<file path="config.mk">
export PLATFORM = asap7
export DESIGN_NAME = ota_bitstream_decimator
export DESIGN_NICKNAME = d
export VERILOG_FILES = /design/src/rtl/ota_bitstream_decimator.sv
export SDC_FILE = /design/constraint.sdc
export NUM_CORES = 1
export LEC_CHECK = 0
export BUFFER_PORTS_ARGS = -buffer_cell BUFx3_ASAP7_75t_R
export CAP_MARGIN = 10
export CORE_ASPECT_RATIO = 1.25
export CORE_MARGIN = 0.5
export CORE_UTILIZATION = 35
export CORNER = WC
export CTS_CLUSTER_DIAMETER = 5
export CTS_CLUSTER_SIZE = 16
export DETAILED_ROUTE_END_ITERATION = 10
export GPL_ROUTABILITY_DRIVEN = 0
export PLACE_DENSITY = 0.57
export SLEW_MARGIN = 25
export SYNTH_ARGS = -nofsm -noshare
export SYNTH_HDL_FRONTEND = slang
export SYNTH_SLANG_ARGS = --single-unit
</file>
<file path="constraint.sdc">
# times in ps, capacitances in fF
create_clock -name clk -period 1190 [get_ports clk]
set_clock_uncertainty 20 [all_clocks]
set_input_delay 119 -clock clk [delete_from_list [all_inputs] [get_ports clk]]
set_output_delay 119 -clock clk [all_outputs]
set_load 2 [all_outputs]
</file>
<file path="src/rtl/ota_bitstream_decimator.sv">
// One-bit OTA comparator stream to 8-bit duty-cycle code over a 2^WINDOW_LOG2 window.
// Optional build macro DOTA_DEGLITCH_EN inserts a 3-tap majority filter after the synchroniser.
//
// state  | meaning
// IDLE   | disabled, counters cleared, code/sat held
// SETTLE | discarding SETTLE_CYCLES samples after enable
// ACCUM  | counting ones; windows close back-to-back
module ota_bitstream_decimator #(
    parameter int WINDOW_LOG2   = 8,
    parameter int SETTLE_CYCLES = 16
) (
    input  logic       clk,
    input  logic       rst_n,
    input  logic       ena,
    input  logic       cmp_in,
    output logic [7:0] code,
    output logic       code_valid,
    output logic       sat,
    output logic       busy
);

    typedef enum logic [1:0] {
        IDLE   = 2'd0,
        SETTLE = 2'd1,
        ACCUM  = 2'd2
    } state_t;

    localparam logic [WINDOW_LOG2-1:0] WCNT_LAST   = '1;
    localparam logic [7:0]             SETTLE_LOAD = 8'(SETTLE_CYCLES - 1);

    state_t                 state;
    logic [1:0]             sync_q;
    logic                   s;
    logic                   b;
    logic [7:0]             settle_cnt;
    logic [WINDOW_LOG2-1:0] wcnt;
    logic [WINDOW_LOG2:0]   ones;
    logic [WINDOW_LOG2:0]   total;
    logic [7:0]             code_next;
    logic                   sat_next;

    always_ff @(posedge clk or negedge rst_n) begin
        if (!rst_n) begin
            sync_q <= 2'b00;
        end else begin
            sync_q <= {sync_q[0], cmp_in};
        end
    end

    assign s = sync_q[1];

`ifdef DOTA_DEGLITCH_EN
    logic [1:0] hist;
    logic       b_q;

    always_ff @(posedge clk or negedge rst_n) begin
        if (!rst_n) begin
            hist <= 2'b00;
            b_q  <= 1'b0;
        end else begin
            hist <= {hist[0], s};
            b_q  <= (s & hist[0]) | (s & hist[1]) | (hist[0] & hist[1]);
        end
    end

    assign b = b_q;
`else
    assign b = s;
`endif

    // total may reach 2^W only when every sample was one; clip it so the code saturates at 0xFF
    assign total     = ones + {{WINDOW_LOG2{1'b0}}, b};
    assign code_next = total[WINDOW_LOG2] ? 8'hFF : total[WINDOW_LOG2-1 -: 8];
    assign sat_next  = (total == '0) | total[WINDOW_LOG2];

    always_ff @(posedge clk or negedge rst_n) begin
        if (!rst_n) begin
            state      <= IDLE;
            busy       <= 1'b0;
            settle_cnt <= '0;
            wcnt       <= '0;
            ones       <= '0;
            code       <= 8'h00;
            sat        <= 1'b0;
            code_valid <= 1'b0;
        end else begin
            code_valid <= 1'b0;
            if (!ena) begin
                state      <= IDLE;
                busy       <= 1'b0;
                settle_cnt <= '0;
                wcnt       <= '0;
                ones       <= '0;
            end else begin
                case (state)
                    IDLE: begin
                        state      <= SETTLE;
                        busy       <= 1'b1;
                        settle_cnt <= SETTLE_LOAD;
                    end
                    SETTLE: begin
                        if (settle_cnt == '0) begin
                            state <= ACCUM;
                            wcnt  <= '0;
                            ones  <= '0;
                        end else begin
                            settle_cnt <= settle_cnt - 1'b1;
                        end
                    end
                    ACCUM: begin
                        if (wcnt == WCNT_LAST) begin
                            code       <= code_next;
                            sat        <= sat_next;
                            code_valid <= 1'b1;
                            wcnt       <= '0;
                            ones       <= '0;
                        end else begin
                            wcnt <= wcnt + 1'b1;
                            ones <= total;
                        end
                    end
                    default: begin
                        state <= IDLE;
                        busy  <= 1'b0;
                    end
                endcase
            end
        end
    end

endmodule

</file>
==> results.sh, run 1 <==
export IMPL_die_h_um=12.22
export IMPL_yosys_warnings=1
export IMPL_coreArea_um2=98.63
export IMPL_fin_crit_ps=495.7
export IMPL_reg2reg_from="state[0]"
export IMPL_worst_setup_path_end_kind="register"
export IMPL_timing_setup_tns_ps=0
export IMPL_setup_violations=0
export IMPL_hold_violations=0
export IMPL_cts_buffer_depth=2
export IMPL_ys_seq_elements=40
export IMPL_cts_made_buffers=5
export IMPL_start_util_pct=35.71
export IMPL_htree_levels=2
export IMPL_syn_cell_area_um2=35.23
export IMPL_powerDensity_mw_per_mm2=1598
export IMPL_yosys_cell_count_top_type="DFFASRHQNx1"
export IMPL_r2r_cells=4
export IMPL_firstDrtPassIters=4
export IMPL_critical_path_top_delay_family="simple AND/OR/NAND/NOR gates"
export IMPL_synthTopCellsByArea="DFFASRHQNx1 (43%), AO21x1 (5.7%), OR3x1 (5.0%)"
export IMPL_hp_class="input pin to register"
export IMPL_yosysTopAreaCell="DFFASRHQNx1"
export IMPL_placed_area_um2=39.06
export IMPL_dp_cells=367
export IMPL_antenna_left=0
export IMPL_dp_slack_ps=699.5
export IMPL_worstMarginPinSlew_ps=186.0
export IMPL_postSynthCellCount=247
export IMPL_antennaDiodeCount=0
export IMPL_vias_per_cell=6.141
export IMPL_maxCapViolCount=0
export IMPL_max_stage_delay_ps=148
export IMPL_cp_num_buf_inv=1
export IMPL_synth_flop_cell="DFFASRHQNx1"
export IMPL_fin_cells=375
export IMPL_cp_num_cells=4
export IMPL_vias=2303
export IMPL_die_area_um2=121.8
export IMPL_cts_resized=0
export IMPL_crit_slowest_cell="DFFASRHQNx1"
export IMPL_drc=0
export IMPL_slew_viol_final=0
export IMPL_async_flop_share_pct=100.0
export IMPL_die_width_um=9.973
export IMPL_whs_path_depth=1
export IMPL_io_buffers=14
export IMPL_power_uw=63.57
export IMPL_ys_top_cells_by_count="DFFASRHQNx1 (40), INVx1 (39), AO21x1 (23)"
export IMPL_drtIter0Drc=49
export IMPL_ys_seq_area_share_pct=43.05
export IMPL_grt_pass1_wl_um=994
export IMPL_cts_tree="built"
export IMPL_clk_latency_ps=82
export IMPL_stdcell_area_um2=39.79
export IMPL_io_pin_count=15
export IMPL_wl_m3_um=326
export IMPL_first_global_vias=2088
export IMPL_cp_cell_sequence="INVx1 -> OR3x1 -> OR4x2 -> NAND2x1"
export IMPL_yosysTopAreaCellShare_pct=43.05
export IMPL_syn_avg_cell_area_um2=0.1426
export IMPL_grt_usage_pct=6.429
export IMPL_fin_crit_sh_pct=41.66
export IMPL_status="complete, no violations"
export IMPL_r2r_setup_slack_ps=694
export IMPL_timing_critical_path_from="state[0]"
export IMPL_crit_path_end="ones[0]"
export IMPL_slew_headroom_pct=41.88
export IMPL_synth_cell_types=42
export IMPL_wl_per_cell_um=1.603
export IMPL_syn_to_final_growth_pct=12.96
export IMPL_drive_gt1_share_pct=23.55
export IMPL_rsz0062_at_grt="no"
export IMPL_cts_root_buf="BUFx4"
export IMPL_m2_length_um=232
export IMPL_dp_hpwl_um=428
export IMPL_cts_setup_buffers=0
export IMPL_p_leak_uw=0.3916
export IMPL_cp_required_ps=1226
export IMPL_finalWorstSetupSlack_ps=694.3
export IMPL_worstReg2RegEnd="ones[0]"
export IMPL_nFillCells=514
export IMPL_critical_path_max_fanout=14
export IMPL_start_kind="register"
export IMPL_crit_type="register to register"
export IMPL_timing_fmax_mhz=2017
export IMPL_worst_ep_arrival_time_ps=531
export IMPL_path_clk_slew_ps=37
export IMPL_num_rows=41
export IMPL_wl_m4_um=32
export IMPL_route_final_wire_length_um=601
export IMPL_grt_max_degree=41
export IMPL_cts_hold_buf=0
export IMPL_ir_worst_vdd_v=0.0006280
export IMPL_cts_sink_count=40
export IMPL_final_nets=296
export IMPL_grt_ovfl_total=0
per-layer routing:
layer	track usage [%]	share of wire, %
M5	1.847	1.5
M7	0	0
M2	14.08	39
M3	13.75	54
M6	0	0
M4	1.545	5.3
power by group:
part / switching, µW / internal, µW
combinational: 10.0 / 8.41
sequential: 3.81 / 23.3
clock: 10.8 / 6.79
cell usage in the layout (no fill, tap or decap), types with 2 or more instances in the layout:
cell,n
OA33x2,2
OR3x1,20
OA211x2,4
AND5x1,2
NOR3x1,4
INVx1,39
BUFx4,5
OR2x2,4
NAND3x1,2
NOR2x1,4
BUFx3,14
INVx3,3
NOR2x2,2
AO211x2,2
AO22x1,2
OR4x2,2
AND2x2,5
OA21x2,14
TIEHIx1,40
AO21x1,23
OAI21x1,7
XNOR2x2,5
NAND2x1,9
DFFASRHQNx1,40
OR4x1,4
OA31x2,3
AO221x1,2
OAI22x1,3
AND3x1,9
AND4x1,7
AO32x1,2
metrics by stage:
| step | utilization (%) | hold slack (ps) |
|---|---|---|
| CTS | 40.34 | 8.041 |
| detailed placement | 39.60 | 48.42 |
| global route | 40.34 | 4.832 |
| finish | 40.34 | 11.13 |
| floorplan | - | 47.23 |
| global placement | 39.60 | 47.50 |
registers in the layout (all words and copies together) (netlist names):
signal / count
ones: 9
code: 8
settle_cnt: 8
wcnt: 8
state: 2
sync_q: 2
busy: 1
code_valid: 1
sat: 1
worst min-delay path by stage:
| stage | startpoint | endpoint |
|---|---|---|
| final | cmp_in | sync_q[0] |
| after floorplan | sync_q[0] | sync_q[1] |
| after CTS | cmp_in | sync_q[0] |
| after global placement | sync_q[0] | sync_q[1] |
| after detailed placement | sync_q[0] | sync_q[1] |
| after global routing | cmp_in | sync_q[0] |
cell type report:
cell class | count | area (µm²) | share of cell area (%)
flip-flops and latches | 40 | 15.16 | 38.11
tie cells | 40 | 1.750 | 4.397
repair buffers | 14 | 1.225 | 3.078
inverters | 39 | 1.706 | 4.287
well taps | 82 | 2.391 | 6.010
clock buffers | 5 | 0.5103 | 1.283
multi-input cells | 152 | 16.83 | 42.29
clock inverters | 3 | 0.2187 | 0.5497
cells by family after synthesis:
| kind of cell | share of synthesized area [%] |
|---|---|
| buffers and inverters | 9.065 |
| AOI/OAI and AO/OA | 22.81 |
| and+or+nand+nor | 21.36 |
| DFF | 43.05 |
| adders and majority gates | 0.3725 |
| other | 0.1242 |
| xor gates and xnor gates | 3.228 |
(Power assumes the default switching activity.)
==> run 2: changes to the inputs <==
Clock period 1190 ps to 490 ps, I/O delays scaled along.
==> run 2 against run 1 <==
Highest routed layer unchanged. Count of clock-buffer cells in the layout rose by 1. Routed wire length rose by 3.3%. Sequential cell count did not move. Final area rose by 4.9%. Sequential share of layout area fell by 1.8 points. Setup slack got worse by 640 ps. Worst hold slack got worse by 2.6 ps. Largest cell class unchanged. Via count rose by 3.9%.
==> results.sh, run 2 (synthesis gave the netlist of run 1 again) <==
export IMPL_wl_m3_um=337
export IMPL_cp_required_ps=526
export IMPL_grt_pass1_wl_um=1031
export IMPL_seq_power_share_pct=37.1
export IMPL_htree_levels=2
export IMPL_power_frac_comb_pct=33.1
export IMPL_grt_ovfl_total=0
export IMPL_first_global_vias=2232
export IMPL_dp_hpwl_um=448.9
export IMPL_maxCapViolCount=0
export IMPL_slew_viol_final=0
export IMPL_final_cell_mix="DFFASRHQNx1 (40), TIEHIx1 (40), INVx1 (39)"
export IMPL_die_width_um=9.973
export IMPL_m2_length_um=243
export IMPL_drc=0
export IMPL_grt_usage_pct=6.594
export IMPL_timing_fmax_mhz=2275
export IMPL_largest_reg_flops=9
export IMPL_critical_path_top_delay_family="simple AND/OR/NAND/NOR gates"
export IMPL_cts_buffer_depth=2
export IMPL_syn_to_final_growth_pct=18.54
export IMPL_status="complete, no violations"
export IMPL_path_clk_slew_ps=36
export IMPL_crit_slowest_cell="DFFASRHQNx1"
export IMPL_whs_path_depth=3
export IMPL_cts_root_buf="BUFx4"
export IMPL_cts_tree="built"
export IMPL_min_to="settle_cnt[7]"
export IMPL_top_register="ones"
export IMPL_rsz0062_at_grt="no"
export IMPL_worst_ep_arrival_time_ps=475
export IMPL_vias_per_cell=5.980
export IMPL_start_util_pct=35.71
export IMPL_io_pin_count=15
export IMPL_ir_worst_vdd_v=0.001218
export IMPL_r2r_setup_slack_ps=50
export IMPL_wl_m4_um=33
export IMPL_hp_class="input pin to register"
export IMPL_coreArea_um2=98.63
export IMPL_io_buffers=14
export IMPL_power_uw=164.2
export IMPL_worstHoldStart="ena"
export IMPL_route_final_wire_length_um=621
export IMPL_wl_per_cell_um=1.553
export IMPL_internal_power_uw=103.4
export IMPL_cp_num_buf_inv=0
export IMPL_start_kind="register"
export IMPL_grt_max_degree=28
export IMPL_powerDensity_mw_per_mm2=3933
export IMPL_drive_gt1_share_pct=29.56
export IMPL_hold_violations=0
export IMPL_vias=2392
export IMPL_cts_made_buffers=5
export IMPL_p_clk_share_pct=29.8
export IMPL_fin_crit_ps=439.5
export IMPL_final_nets=321
export IMPL_antennaDiodeCount=0
export IMPL_cts_resized=0
export IMPL_p_leak_uw=0.4267
export IMPL_slew_headroom_pct=41.94
export IMPL_swShare_pct=36.80
export IMPL_num_rows=41
export IMPL_cp_cell_sequence="OR4x1 -> NOR2x1 -> AO21x1 -> OA31x2"
export IMPL_worstReg2RegEnd="code[5]"
export IMPL_crit_type="register to register"
export IMPL_fin_crit_sh_pct=89.70
export IMPL_setup_violations=0
export IMPL_r2r_cells=4
export IMPL_cts_sink_count=40
export IMPL_nFillCells=521
export IMPL_antenna_left=0
export IMPL_max_stage_delay_ps=112
export IMPL_die_area_um2=121.8
export IMPL_worst_setup_path_end_kind="register"
export IMPL_cp_num_cells=4
export IMPL_critical_path_max_fanout=14
export IMPL_die_h_um=12.22
export IMPL_clk_latency_ps=81
export IMPL_timing_setup_tns_ps=0
export IMPL_worstMarginPinSlew_ps=185.8
export IMPL_drtIter0Drc=45
export IMPL_p_sw_uw=60.45
export IMPL_firstDrtPassIters=4
export IMPL_reg2reg_from="wcnt[3]"
==> run 2: cell types whose count changed in the layout (fill, tap and decap cells not counted) <==
cell    delta
BUFx2     +25
INVx3      -2
INVx4      +1
BUFx10     +1
==> run 2: final cells by class <==
cell class                      instances  area [µm²]  area share [%]
Clock inverter                          2      0.1604          0.3841
Timing Repair Buffer                   39       3.047           7.297
Inverter                               39       1.706           4.085
Tie cell                               40       1.750           4.190
Multi-Input combinational cell        152       16.83           40.29
Tap cell                               82       2.391           5.726
Clock buffer                            6      0.7144           1.711
Sequential cell                        40       15.16           36.31
==> run 2: power by group through the flow <==
stage / Combinational, µW / Clock (µW) / Sequential, µW
2_1_floorplan: 42.5 / 0 / 64.0
3_3_place_gp: 53.6 / 0 / 62.5
3_5_place_dp: 53.6 / 0 / 62.5
4_1_cts: 54.8 / 50.0 / 61.0
5_1_grt: 57.5 / 52.3 / 61.4
6_report: 54.4 / 48.9 / 60.9
==> run 2: worst min-delay path: stages <==
cell,delay (ps)
BUFx2,23
BUFx3,35
AND3x1,28
==> run 2: what timing repair did <==
action,in CTS,in global routing
hold buffers,8,0
hold endpoints to repair,44,0
setup buffers,0,0
==> run 2: how the worst max path moves through the flow <==
stage / from / endpoint / slack, ps
floorplan: ones[0] / ones[8] / 59
global placement: wcnt[3] / code[5] / 58
detailed placement: wcnt[3] / code[5] / 48
CTS: wcnt[3] / wcnt[7] / 48
global route: wcnt[3] / code[5] / 35
finish: wcnt[3] / code[5] / 50
==> run 2: metrics by stage <==
| step | util [%] | setup WS, ps | hold slack (ps) | cell area (µm²) | instances |
|---|---|---|---|---|---|
| detailed placement | 40.86 | 48.21 | 33.97 | 40.30 | 384 |
| CTS | 42.34 | 47.56 | 6.751 | 41.76 | 400 |
| global placement | 40.86 | 57.98 | 34.14 | 40.30 | 384 |
| floorplan | - | 58.75 | 0.7522 | 36.93 | 286 |
| global route | 42.34 | 34.64 | 7.682 | 41.76 | 400 |
| finish | 42.34 | 50.48 | 8.580 | 41.76 | 400 |
==> run 2: metal layers <==
layer  global-route usage [%]  share of wire (%)  vias up
M7                          0                  0        -
M6                          0                  0        0
M5                      1.266                1.1        0
M4                      1.478                5.3        7
M3                      14.56                 54       79
M2                      14.56                 39     1352
M1                          -                  -      954
==> run 3: changes to the inputs <==
Settings changed: CORE_MARGIN 0.5 to 1.
==> run 3 against run 2 <==
Fmax up 0.27%. Clock power about the same. Setup slack improved by 1.2 ps. Critical path depth is the same. Largest cell class unchanged. Largest power group unchanged. First-iteration DRC count increased by 24%. Count of clock-buffer cells in the layout did not move. Critical endpoint is now wcnt[7]. Final cell count fell by 0.25%. Register-to-register slack about the same. Worst hold slack got worse by 1.3 ps.
==> results.sh, run 3 (synthesis gave the netlist of run 1 again) <==
export IMPL_p_leak_uw=0.4276
export IMPL_grt_ovfl_total=0
export IMPL_ir_worst_vdd_v=0.001073
export IMPL_worst_setup_path_end_kind="register"
export IMPL_top_register="ones"
export IMPL_timing_fmax_mhz=2281
export IMPL_io_pin_count=15
export IMPL_crit_type="register to register"
export IMPL_drive_gt1_share_pct=29.34
export IMPL_cts_sink_count=40
export IMPL_htree_levels=2
export IMPL_fin_cells=399
export IMPL_grt_usage_pct=5.571
export IMPL_top_usage_layer="M3"
export IMPL_nFillCells=509
export IMPL_start_kind="register"
export IMPL_syn_to_final_growth_pct=18.54
export IMPL_final_cell_mix="DFFASRHQNx1 (40), TIEHIx1 (40), INVx1 (39)"
export IMPL_firstDrtPassIters=4
export IMPL_clk_latency_ps=83
export IMPL_dp_cells=384
export IMPL_maxCapViolCount=0
export IMPL_vias_per_cell=6.100
export IMPL_grt_pass1_wl_um=1061
export IMPL_die_width_um=10.97
export IMPL_status="complete, no violations"
export IMPL_hp_class="input pin to register"
export IMPL_die_h_um=13.22
export IMPL_antennaDiodeCount=0
export IMPL_rsz0062_at_grt="no"
export IMPL_final_nets=320
export IMPL_m2_usage_pct=11.63
export IMPL_io_buffers=14
export IMPL_worst_ep_arrival_time_ps=474
export IMPL_fin_crit_sh_pct=89.45
export IMPL_cts_tree="built"
export IMPL_critical_path_max_fanout=14
export IMPL_vias=2434
export IMPL_coreArea_um2=98.63
export IMPL_cts_made_buffers=5
export IMPL_slew_headroom_pct=41.76
export IMPL_start_util_pct=35.71
export IMPL_path_clk_slew_ps=37
export IMPL_timing_setup_tns_ps=0
export IMPL_cts_root_buf="BUFx4"
export IMPL_powerDensity_mw_per_mm2=3954
export IMPL_die_area_um2=145.0
export IMPL_hold_violations=0
export IMPL_wl_per_cell_um=1.581
export IMPL_cts_buffer_depth=2
export IMPL_largest_reg_flops=9
export IMPL_cp_required_ps=526
export IMPL_slew_viol_final=0
export IMPL_use_m4_pct=1.766
export IMPL_fin_crit_ps=438.3
export IMPL_worstMarginPinSlew_ps=186.4
export IMPL_drc=0
export IMPL_setup_violations=0
export IMPL_cts_hold_buf=7
export IMPL_drtIter0Drc=56
export IMPL_route_final_wire_length_um=631
export IMPL_grt_max_degree=41
export IMPL_antenna_left=0
export IMPL_num_rows=41
export IMPL_cts_setup_buffers=0
export IMPL_first_global_vias=2298
export IMPL_dp_hpwl_um=456.7
export IMPL_use_m3_pct=12.09
run 3: changes by cell type in the layout (fill, tap and decap cells not counted), sizes merged:
cell,delta
BUF,-1
run 3: metal layers:
| metal | up-vias | wire length (µm) |
|---|---|---|
| M1 | 952 | - |
| M2 | 1396 | 244 |
| M3 | 77 | 337 |
| M4 | 9 | 39 |
| M5 | 0 | 10 |
| M6 | 0 | 0 |
| M7 | - | 0 |
run 3: final timing paths:
kind,cells past startpoint,to,slack (ps),from
hold reg to reg,1,sync_q[1],47,sync_q[0]
max in group asynchronous,4,settle_cnt[3],402,rst_n
setup / recovery,4,wcnt[7],52,wcnt[3]
min in group asynchronous,4,code[3],12,rst_n
hold / removal,3,settle_cnt[7],7,ena
setup reg to reg,4,wcnt[7],52,wcnt[3]
run 3: critical path: stages (launching register included):
cell	delay, ps
DFFASRHQNx1	112
OR4x1	95
NOR2x1	95
AND3x1	61
AO21x1	25
run 3: per-stage QoR:
stage	utilization, %	setup slack (ps)	hold slack (ps)	power, µW	area [µm²]
floorplan	-	58.75	0.7522	106.5	36.93
global placement	40.86	57.91	33.99	116.0	40.30
detailed placement	40.86	51.34	33.89	116.2	40.30
global route	42.34	34.40	5.011	172.2	41.76
CTS	42.34	51.06	5.101	166.3	41.76
finish	42.34	51.68	7.308	165.1	41.76
run 3: area by class of cell:
| type | instances | area [µm²] | area share, % |
|---|---|---|---|
| flip-flops and latches | 40 | 15.16 | 36.31 |
| inverters | 39 | 1.706 | 4.085 |
| well taps | 82 | 2.391 | 5.726 |
| repair buffers | 38 | 3.047 | 7.297 |
| multi-input cells | 152 | 16.83 | 40.29 |
| clock buffers | 6 | 0.7144 | 1.711 |
| clock inverters | 2 | 0.1604 | 0.3841 |
| tie cells | 40 | 1.750 | 4.190 |
run 3: report_power, final:
part,internal (µW),total (µW),leakage (µW),switching [µW]
sequential,56.5,61.0,0.0772,4.35
combinational,24.3,55.0,0.335,30.3
clock,22.6,49.2,0.0150,26.6
